==> config.mk <==
export PLATFORM = ihp-sg13g2
export DESIGN_NAME = dmr_skew_fifo
export DESIGN_NICKNAME = d
export VERILOG_FILES = /design/src/rtl/dmr_pkg.sv /design/src/rtl/dmr_skew_fifo.sv
export SDC_FILE = /design/constraint.sdc
export NUM_CORES = 1
export LEC_CHECK = 0
export BUFFER_PORTS_ARGS = -buffer_cell sg13g2_buf_2
export CAP_MARGIN = 20
export CELL_PAD_IN_SITES_DETAIL_PLACEMENT = 1
export CELL_PAD_IN_SITES_GLOBAL_PLACEMENT = 1
export CORE_ASPECT_RATIO = 0.9
export CORE_MARGIN = 25
export CORE_UTILIZATION = 51
export CTS_CLUSTER_DIAMETER = 150
export DETAILED_ROUTE_END_ITERATION = 6
export HOLD_SLACK_MARGIN = 0.06
export PLACE_DENSITY_LB_ADDON = 0.2
export SLEW_MARGIN = 20
export SYNTH_ARGS = -nofsm -noshare
export SYNTH_HDL_FRONTEND = slang
export SYNTH_SLANG_ARGS = --single-unit
==> constraint.sdc <==
create_clock -name clk -period 1.39 [get_ports clk]
set_input_delay 0.139 -clock clk [delete_from_list [all_inputs] [get_ports clk]]
set_output_delay 0.139 -clock clk [all_outputs]
set_load 0.02 [all_outputs]
==> src/rtl/dmr_pkg.sv <==
// Shared types and constants for the dual-core lockstep bus checker.
package dmr_pkg;

  localparam int BUS_AW = 32;
  localparam int BUS_DW = 32;

  localparam logic [31:0] FLAG_ADDR_DEF   = 32'h0000_1000;
  localparam logic [31:0] RESULT_ADDR_DEF = 32'h0000_1004;

  typedef enum logic [1:0] {
    RUN  = 2'd0,
    HALT = 2'd1,
    DONE = 2'd2
  } state_t;

  typedef struct packed {
    logic              we;
    logic [BUS_AW-1:0] addr;
    logic [BUS_DW-1:0] wdata;
  } bus_txn_t;

  // Read data returns outside this block, so wdata only matters on writes.
  function automatic logic txn_match(input bus_txn_t a, input bus_txn_t b);
    return (a.we == b.we) && (a.addr == b.addr) && (!a.we || (a.wdata == b.wdata));
  endfunction

endpackage

==> src/rtl/dmr_skew_fifo.sv <==
// Per-core skew buffer: small synchronous FIFO of bus transactions, head is read combinationally.
module dmr_skew_fifo
  import dmr_pkg::*;
#(
  parameter int DEPTH = 4
) (
  input  logic     clk,
  input  logic     rst,
  input  logic     push,
  input  bus_txn_t din,
  input  logic     pop,
  output logic     full,
  output logic     empty,
  output bus_txn_t head
);

  localparam int PW = $clog2(DEPTH);

  bus_txn_t         mem [DEPTH];
  logic [PW:0]      wr_ptr;
  logic [PW:0]      rd_ptr;
  logic             do_push;
  logic             do_pop;

  // Extra pointer bit distinguishes full from empty when the indices coincide.
  assign empty   = (wr_ptr == rd_ptr);
  assign full    = (wr_ptr[PW] != rd_ptr[PW]) && (wr_ptr[PW-1:0] == rd_ptr[PW-1:0]);
  assign do_pop  = pop && !empty;
  assign do_push = push && (!full || do_pop);
  assign head    = mem[rd_ptr[PW-1:0]];

  always_ff @(posedge clk) begin
    if (rst) begin
      wr_ptr <= '0;
      rd_ptr <= '0;
    end else begin
      if (do_push) wr_ptr <= wr_ptr + (PW+1)'(1);
      if (do_pop)  rd_ptr <= rd_ptr + (PW+1)'(1);
    end
  end

  always_ff @(posedge clk) begin
    if (do_push && !rst) mem[wr_ptr[PW-1:0]] <= din;
  end

endmodule

==> results_dict.tcl, run 1 <==
set metrics [dict create \
    crit_type "reg -> out" \
    cp-start-kind "flop" \
    clk_latency_ns 0.31 \
    grt_pass1_wl_um 60100 \
    synth_cell_types 22 \
    r2r_start "wr_ptr[2]" \
    fin_crit_sh_pct 96.7 \
    io_pins 136 \
    rows 51 \
    endpoint_kind "output pin" \
    worst-path-max-fanout 5 \
    worstSetupEndpoint "head[2]" \
    num_vias 6814 \
    cts_max_level 3 \
    tightest_slew_ns 0.274 \
    drt_iter0_markers 286 \
    wl_um 39500 \
    yosysSeqAreaShare_pct 61.2 \
    netlist_top_cells_area "dfrbpq_1, mux2_1, mux4_1" \
    area_delta_synth_final_pct 31.4 \
    drv_cap 0 \
    post-dp-hpwl_um 28600 \
    antenna_found_initial 0 \
    dieHeight_um 245 \
    cts_tree "done" \
    total_power_mw 24.1 \
    tap-cell-count 0 \
    cpMostUsedCell "buf_4" \
    final_layout_size_suffix_gt1_share_pct 20.7 \
    path_clk_slew_ns 0.03 \
    die_area_um2 65100 \
    drv_slew 0 \
    place_area_um2 24900 \
    grt_pass1_vias 8023 \
    ys_ff_latch 268 \
    drt_first_pass_iters 4 \
    wl_metal4_um 112 \
    rsz0062_at_grt "true" \
    dr_wl_metal3_um 16500 \
    crit_slowest_cell "mux4_1" \
    worstPathRequired_ns 1.25 \
    syn_avg_cell_area_um2 31.5 \
    setup_viol 0 \
    netlist_instances 681 \
    arrival_ns 1.21 \
    netlist.area_leader.share_pct 61.2 \
    syn_area_um2 21500 \
    cts_root_buffer "buf_8" \
    tns_ns 0 \
    grt_overflow 0 \
    r2r_end "mem[0][25]" \
    num_antenna_cells 0 \
    cp_cell_sequence "buf_4 > buf_4 > mux4_1 > buf_2" \
    wl_per_cell_um 32.0 \
    vias_per_cell 5.53 \
    fin_nets 1297 \
    port_buffers 135 \
    power_density_nw_per_um2 854 \
    final_common_cell "tiehi" \
    cts_sinks 268 \
    yosys_warnings 1 \
    gp_congestion 0.493 \
    fin_area_um2 28200 \
    hold_class "in -> reg" \
    finalHoldViolCount 0 \
    layout_common_cells "tiehi, dfrbpq_1, mux2_1" \
    core_area_um2 41500 \
    peakVddDrop_mv 18.9 \
    crit_path_max_incr_delay_ns 0.27 \
    r2r_slack_ns 0.09 \
    ant_nets 0 \
    cts_buffer_depth 3 \
    power.leakage_nw 969 \
    synth_top_area_cell "dfrbpq_1" \
    min_period_ns 1.34 \
    start_util_pct 51.6 \
    status "completed" \
    reg2regPathDepth 7 \
    final.setup_skew_ns 0.00418 \
    die_w_um 266 \
    maxSlewHeadroom_pct 89.1 \
    grtUsageTotal_pct 8.03 \
    fmax_mhz 744 \
    wl_metal2_um 22900 \
    drc 0 \
    drv_fanout 0 \
    cts_buffers 43 \
    grt_max_degree 9 \
]
worst max-delay path: cells and delay by family (launching register included):
family / cells / cell delay (ns)
buf+inv: 3 / 0.41
mux: 1 / 0.27
flops: 1 / 0.22
worst min path at each step:
stage            endpoint  slack (ns)  cells past startpoint  startpoint
3_5_place_dp   mem[3][53]        0.31                      1  mem[3][53]
5_1_grt         wr_ptr[0]        0.15                      4        push
6_report        wr_ptr[0]        0.14                      4        push
2_1_floorplan  mem[1][55]        0.27                      1     din[55]
4_1_cts         wr_ptr[0]        0.11                      4        push
3_3_place_gp   mem[3][45]        0.31                      1  mem[3][45]
sequential cells by signal (all words and copies together), names as in the netlist, named ones only:
register and cells:
mem 260, rd_ptr 3, wr_ptr 3
metal layers:
metal / GRT usage, % / vias up / share of wire, %
Metal4: 0 / 0 / 0.28
Metal2: 20.6 / 3118 / 58
Metal3: 12.4 / 18 / 42
Metal1: - / 3678 / -
Metal5: 0 / - / 0
report_power, final:
part	switching [mW]	total, mW	internal (mW)
Sequential	0.685	13.7	13.0
Combinational	1.33	3.45	2.11
Clock	2.31	6.95	4.64
Total	4.33	24.1	19.7
logic make-up (layout without fill, tap and decap cells):
kind of cell    Yosys count  in the layout  share of synthesized area (%)
compound gates           12             12                          0.507
xor+xnor                  4              4                          0.271
buf+inv                  51            336                           3.30
flops                   268            268                           61.2
mux                     325            325                           33.5
other cells               1            268                         0.0338
simple gates             20             20                           1.17
final cells by class:
cell class                      instances  area, um^2
Fill cell                            2119       13400
Timing Repair Buffer                  283        3450
Clock buffer                           49        2030
Clock inverter                          1        10.9
Tie cell                              268        1950
Sequential cell                       268       13100
Multi-Input combinational cell        361        7610
Inverter                                3        16.3
timing repair:
action	in CTS	in global routing
hold buffers	65	0
endpoints found under the setup margin	107	110
gates resized for setup	17	8
pin swaps	2	2
setup buffers	1	2
endpoints found under the hold margin	249	0
Yosys cell counts:
cell,count
mux4_1,65
nor2_1,1
xnor2_1,3
a21oi_1,6
mux2_1,260
and3_1,2
buf_8,15
tiehi,1
dfrbpq_1,268
nand2_1,3
buf_1,12
inv_1,3
nor3_2,1
xor2_1,1
buf_4,11
nand2b_1,2
buf_2,10
and4_1,1
nor4_2,3
nand3_1,2
o21ai_1,6
or3_1,5
metrics by stage:
| step | util (%) | cells | hold slack [ns] | worst slack (ns) |
|---|---|---|---|---|
| after floorplan | - | 948 | 0.268 | 0.160 |
| after global placement | 60.0 | 1115 | 0.308 | 0.0213 |
| after detailed placement | 60.0 | 1115 | 0.309 | -0.0165 |
| after CTS | 67.7 | 1231 | 0.114 | 0.00408 |
| after global routing | 67.9 | 1233 | 0.152 | -0.0477 |
| final | 67.9 | 1233 | 0.142 | 0.0460 |
Note: power is estimated with default switching activity, not from simulation.
==> run 2, diff against run 1 <==
- PLACE_DENSITY_LB_ADDON: 0.2 -> 0.1
- SETUP_SLACK_MARGIN: unset -> 0.1
==> results_dict.tcl, run 2 (synthesized netlist as in run 1, its figures left out) <==
set metrics [dict create \
    io_pins 136 \
    rsz0062_at_grt "true" \
    wl_metal4_um 172 \
    crit_type "reg -> reg" \
    post-dp-hpwl_um 28100 \
    power_density_nw_per_um2 828 \
    wl_per_cell_um 34.2 \
    setup_viol 0 \
    grtUsageTotal_pct 8.07 \
    num_vias 7094 \
    worstPathRequired_ns 1.57 \
    cts_buffer_depth 3 \
    fin_crit_sh_pct 96.5 \
    antenna_found_initial 0 \
    dieHeight_um 245 \
    cts_root_buffer "buf_8" \
    die_w_um 266 \
    final.setup_skew_ns 0.00496 \
    hold_path_depth 4 \
    final_layout_size_suffix_gt1_share_pct 22.8 \
    ant_nets 0 \
    cts_tree "done" \
    grt_pass1_wl_um 60300 \
    power.leakage_nw 893 \
    grt_overflow 0 \
    grt_max_degree 9 \
    r2r_end "mem[3][58]" \
    gp_congestion 0.511 \
    place_area_um2 24800 \
    hold-path-endpoint "wr_ptr[0]" \
    drt_first_pass_iters 4 \
    r2r_slack_ns 0.05 \
    fin_nets 1334 \
    num_antenna_cells 0 \
    grt_pass1_vias 8044 \
    r2r_start "rd_ptr[1]" \
    drv_fanout 0 \
    endpoint_kind "flop" \
    largest_register_ffs 260 \
    rows 51 \
    area_delta_synth_final_pct 42.5 \
    layout_common_cells "tiehi, dfrbpq_1, mux2_1" \
    peakVddDrop_mv 8.69 \
    tap-cell-count 0 \
    path_clk_slew_ns 0.03 \
    die_area_um2 65100 \
    drc 0 \
    drv_slew 0 \
    final_common_cell "tiehi" \
    arrival_ns 1.52 \
    fin_area_um2 30600 \
    cp-start-kind "flop" \
    wl_um 43400 \
    min_period_ns 1.34 \
    status "completed" \
    fmax_mhz 745 \
    drv_cap 0 \
    reg2regPathDepth 8 \
    vias_per_cell 5.59 \
    total_power_mw 25.3 \
    worst-path-max-fanout 5 \
    cts_sinks 268 \
    clk_latency_ns 0.30 \
    cts_buffers 43 \
    drt_iter0_markers 246 \
    cts_max_level 3 \
    tightest_slew_ns 0.197 \
    wl_metal2_um 25600 \
    fin_util_pct 73.6 \
    port_buffers 135 \
    hold_path_startpoint "push" \
    maxSlewHeadroom_pct 92.2 \
    finalHoldViolCount 0 \
    start_util_pct 51.6 \
    core_area_um2 41500 \
    hold_class "in -> reg" \
    dr_wl_metal3_um 17600 \
]
==> run 2: changes by cell type in the layout (fill, tap and decap cells not counted), sizes merged <==
| cell | before | now |
|---|---|---|
| buf | 267 | 304 |
==> run 2: cell type report <==
type                    instances  area [um^2]
multi-input cells             361         7610
tie cells                     268         1950
inverters                       3         16.3
clock buffers                  49         2030
clock inverters                 1         10.9
repair buffers                320         5820
fillers                      1951        11000
flip-flops and latches        268        13100
==> run 2: worst max-delay path: stages (launching register included) <==
cell and delay (ns):
dfrbpq_2 0.19, xnor2_1 0.13, and4_2 0.16, buf_1 0.09, nor3_2 0.17, buf_2 0.14
buf_8 0.09, buf_1 0.09, mux2_1 0.17
==> run 2: power by group <==
group	switching, mW	internal [mW]
clock network	2.34	4.65
registers	0.726	13.0
logic	1.57	3.03
total	4.64	20.7
==> run 2: metal layers <==
metal | GRT usage, % | up-vias | part of all wire, %
Metal5 | 0 | - | 0.012
Metal4 | 0 | 2 | 0.40
Metal3 | 12.8 | 32 | 41
Metal2 | 20.3 | 3306 | 59
Metal1 | - | 3754 | -
==> run 2: timing repair <==
item	CTS	global route
hold buffers	65	0
setup buffers	7	35
gates cloned	0	0
endpoints found under the hold margin	251	0
resized for setup	50	173
setup endpoints to repair	278	281
pin swaps	3	6
==> run 2: stage by stage <==
step | setup TNS, ns | hold slack (ns) | setup WS, ns | instances
after floorplan | 0 | 0.268 | 0.160 | 948
after global placement | 0 | 0.308 | 0.00938 | 1113
after detailed placement | -0.946 | 0.310 | -0.0465 | 1113
after CTS | 0 | 0.130 | 0.0342 | 1235
after global routing | -1.16 | 0.146 | -0.0393 | 1270
final | 0 | 0.167 | 0.0484 | 1270
==> run 2: worst max-delay path by stage <==
stage                   start          to  slack [ns]  depth (start not counted)
finish              rd_ptr[1]  mem[3][58]        0.05                          8
global placement    rd_ptr[2]  mem[1][20]       0.009                          6
detailed placement  rd_ptr[2]  mem[1][17]       -0.05                          6
global route        rd_ptr[1]  mem[2][35]       -0.04                          8
CTS                      flop    head[19]        0.03                          4
floorplan           wr_ptr[0]   mem[0][0]        0.16                          8
==> run 3, diff against run 2 <==
- CORE_UTILIZATION: 51 -> 55
- clock period: 1.39 -> 1.69 ns (I/O delays scaled with it)
==> results_dict.tcl, run 3 (synthesized netlist as in run 1, its figures left out) <==
set metrics [dict create \
    final_layout_size_suffix_gt1_share_pct 20.2 \
    cts_max_level 3 \
    hold_class "in -> reg" \
    largest_register_ffs 260 \
    finalHoldViolCount 0 \
    seqPwrFrac_pct 57.2 \
    post-dp-hpwl_um 28500 \
    power.leakage_nw 817 \
    io_pins 136 \
    num_antenna_cells 0 \
    wl_um 38100 \
    setup_slack_ns 0.163 \
    wl_metal4_um 64 \
    final.setup_skew_ns 0.00561 \
    antenna_found_initial 0 \
    area_delta_synth_final_pct 26.1 \
    min_period_ns 1.53 \
    crit_type "reg -> reg" \
    final_common_cell "tiehi" \
    place_ws_ns 0.160 \
    grt_pass1_wl_um 57300 \
    dr_wl_metal3_um 15900 \
    drv_slew 0 \
    p_comb_share_pct 13.8 \
    internal-power_mw 16.1 \
    fin_area_um2 27000 \
    ant_nets 0 \
    total_power_mw 19.7 \
    fin_util_pct 70.4 \
    cts_buffers 43 \
    r2r_start "wr_ptr[0]" \
    grt_max_degree 9 \
    worst-path-max-fanout 8 \
    rsz0062_at_grt "true" \
    grtUsageTotal_pct 8.20 \
    setup_viol 0 \
    drt_iter0_markers 291 \
    drv_cap 0 \
    dieHeight_um 237 \
    worstPathRequired_ns 1.87 \
    p_switching_mw 3.54 \
    num_vias 6538 \
    fillers 1915 \
    endpoint_kind "flop" \
    hold_path_startpoint "din[22]" \
    port_buffers 135 \
    tightest_slew_ns 0.312 \
    cts_sinks 268 \
    drt_first_pass_iters 4 \
    peakVddDrop_mv 19.3 \
    grt_pass1_vias 7637 \
    cts_buffer_depth 3 \
    drc 0 \
    gp_congestion 0.531 \
    clk_latency_ns 0.30 \
    tap-cell-count 0 \
    cp-startpoint "wr_ptr[0]" \
    arrival_ns 1.70 \
    core_area_um2 38400 \
    stdcell_count 1180 \
    cp-start-kind "flop" \
    start_util_pct 55.9 \
    highest_layer "Metal4" \
    cts_tree "done" \
    grt_overflow 0 \
    die_w_um 258 \
    die_area_um2 61300 \
    tns_ns 0 \
    drv_fanout 0 \
    status "completed" \
    sw_frac_of_total_pct 18.0 \
    path_clk_slew_ns 0.03 \
    wl_per_cell_um 32.3 \
    clkPwrFrac_pct 29.0 \
    rows 49 \
    place_area_um2 24600 \
    cts_root_buffer "buf_8" \
    fin_crit_sh_pct 90.3 \
    holdWs_ns 0.0870 \
    dp_cells 1107 \
    layout_common_cells "tiehi, dfrbpq_1, mux2_1" \
    fin_nets 1244 \
    fmax_mhz 655 \
    maxSlewHeadroom_pct 87.6 \
    vias_per_cell 5.54 \
    wl_metal2_um 22100 \
    power_density_nw_per_um2 727 \
]
[run 3: path summary, 6_finish.rpt]
check / endpoint / slack (ns) / cells past startpoint
hold reg to reg: mem[3][20] / 0.31 / 1
setup reg to reg: mem[0][40] / 0.16 / 6
setup / recovery: mem[0][40] / 0.16 / 6
hold / removal: mem[3][22] / 0.09 / 2
[run 3: area by class of cell]
cell class                 instances  area, um^2  area share, %
tie                              268        1950           7.19
inverter                           3        16.3         0.0604
multi-input combinational        361        7610           28.1
clock buffer                      49        2030           7.49
clock inverter                     1        10.9         0.0403
sequential                       268       13100           48.6
timing repair buffer             230        2300           8.51
[run 3: critical path, cell delays in order (launching register included)]
cell      delay (ns)
dfrbpq_1        0.28
xnor2_1         0.17
and4_2          0.19
nor4_2          0.19
buf_1           0.16
buf_2           0.20
mux2_1          0.21
[run 3: power by group through the flow]
stage / Sequential [mW] / Combinational [mW] / Clock [mW]
2_1_floorplan: 11.1 / 1.98 / 0
3_3_place_gp: 11.3 / 2.62 / 0
3_5_place_dp: 11.3 / 2.67 / 0
4_1_cts: 11.3 / 2.72 / 5.76
5_1_grt: 11.4 / 2.92 / 5.98
6_report: 11.3 / 2.71 / 5.71
[run 3: what timing repair did]
action,CTS,global route
endpoints found under the setup margin,19,169
setup buffers,0,0
hold buffers,14,9
endpoints found under the hold margin,28,14
gates cloned,0,0
gates resized for setup,2,20
[run 3: metal layers]
| metal | vias up | global-route usage (%) |
|---|---|---|
| Metal5 | - | 0 |
| Metal2 | 2952 | 21.1 |
| Metal4 | 0 | 0 |
| Metal1 | 3569 | - |
| Metal3 | 17 | 12.6 |
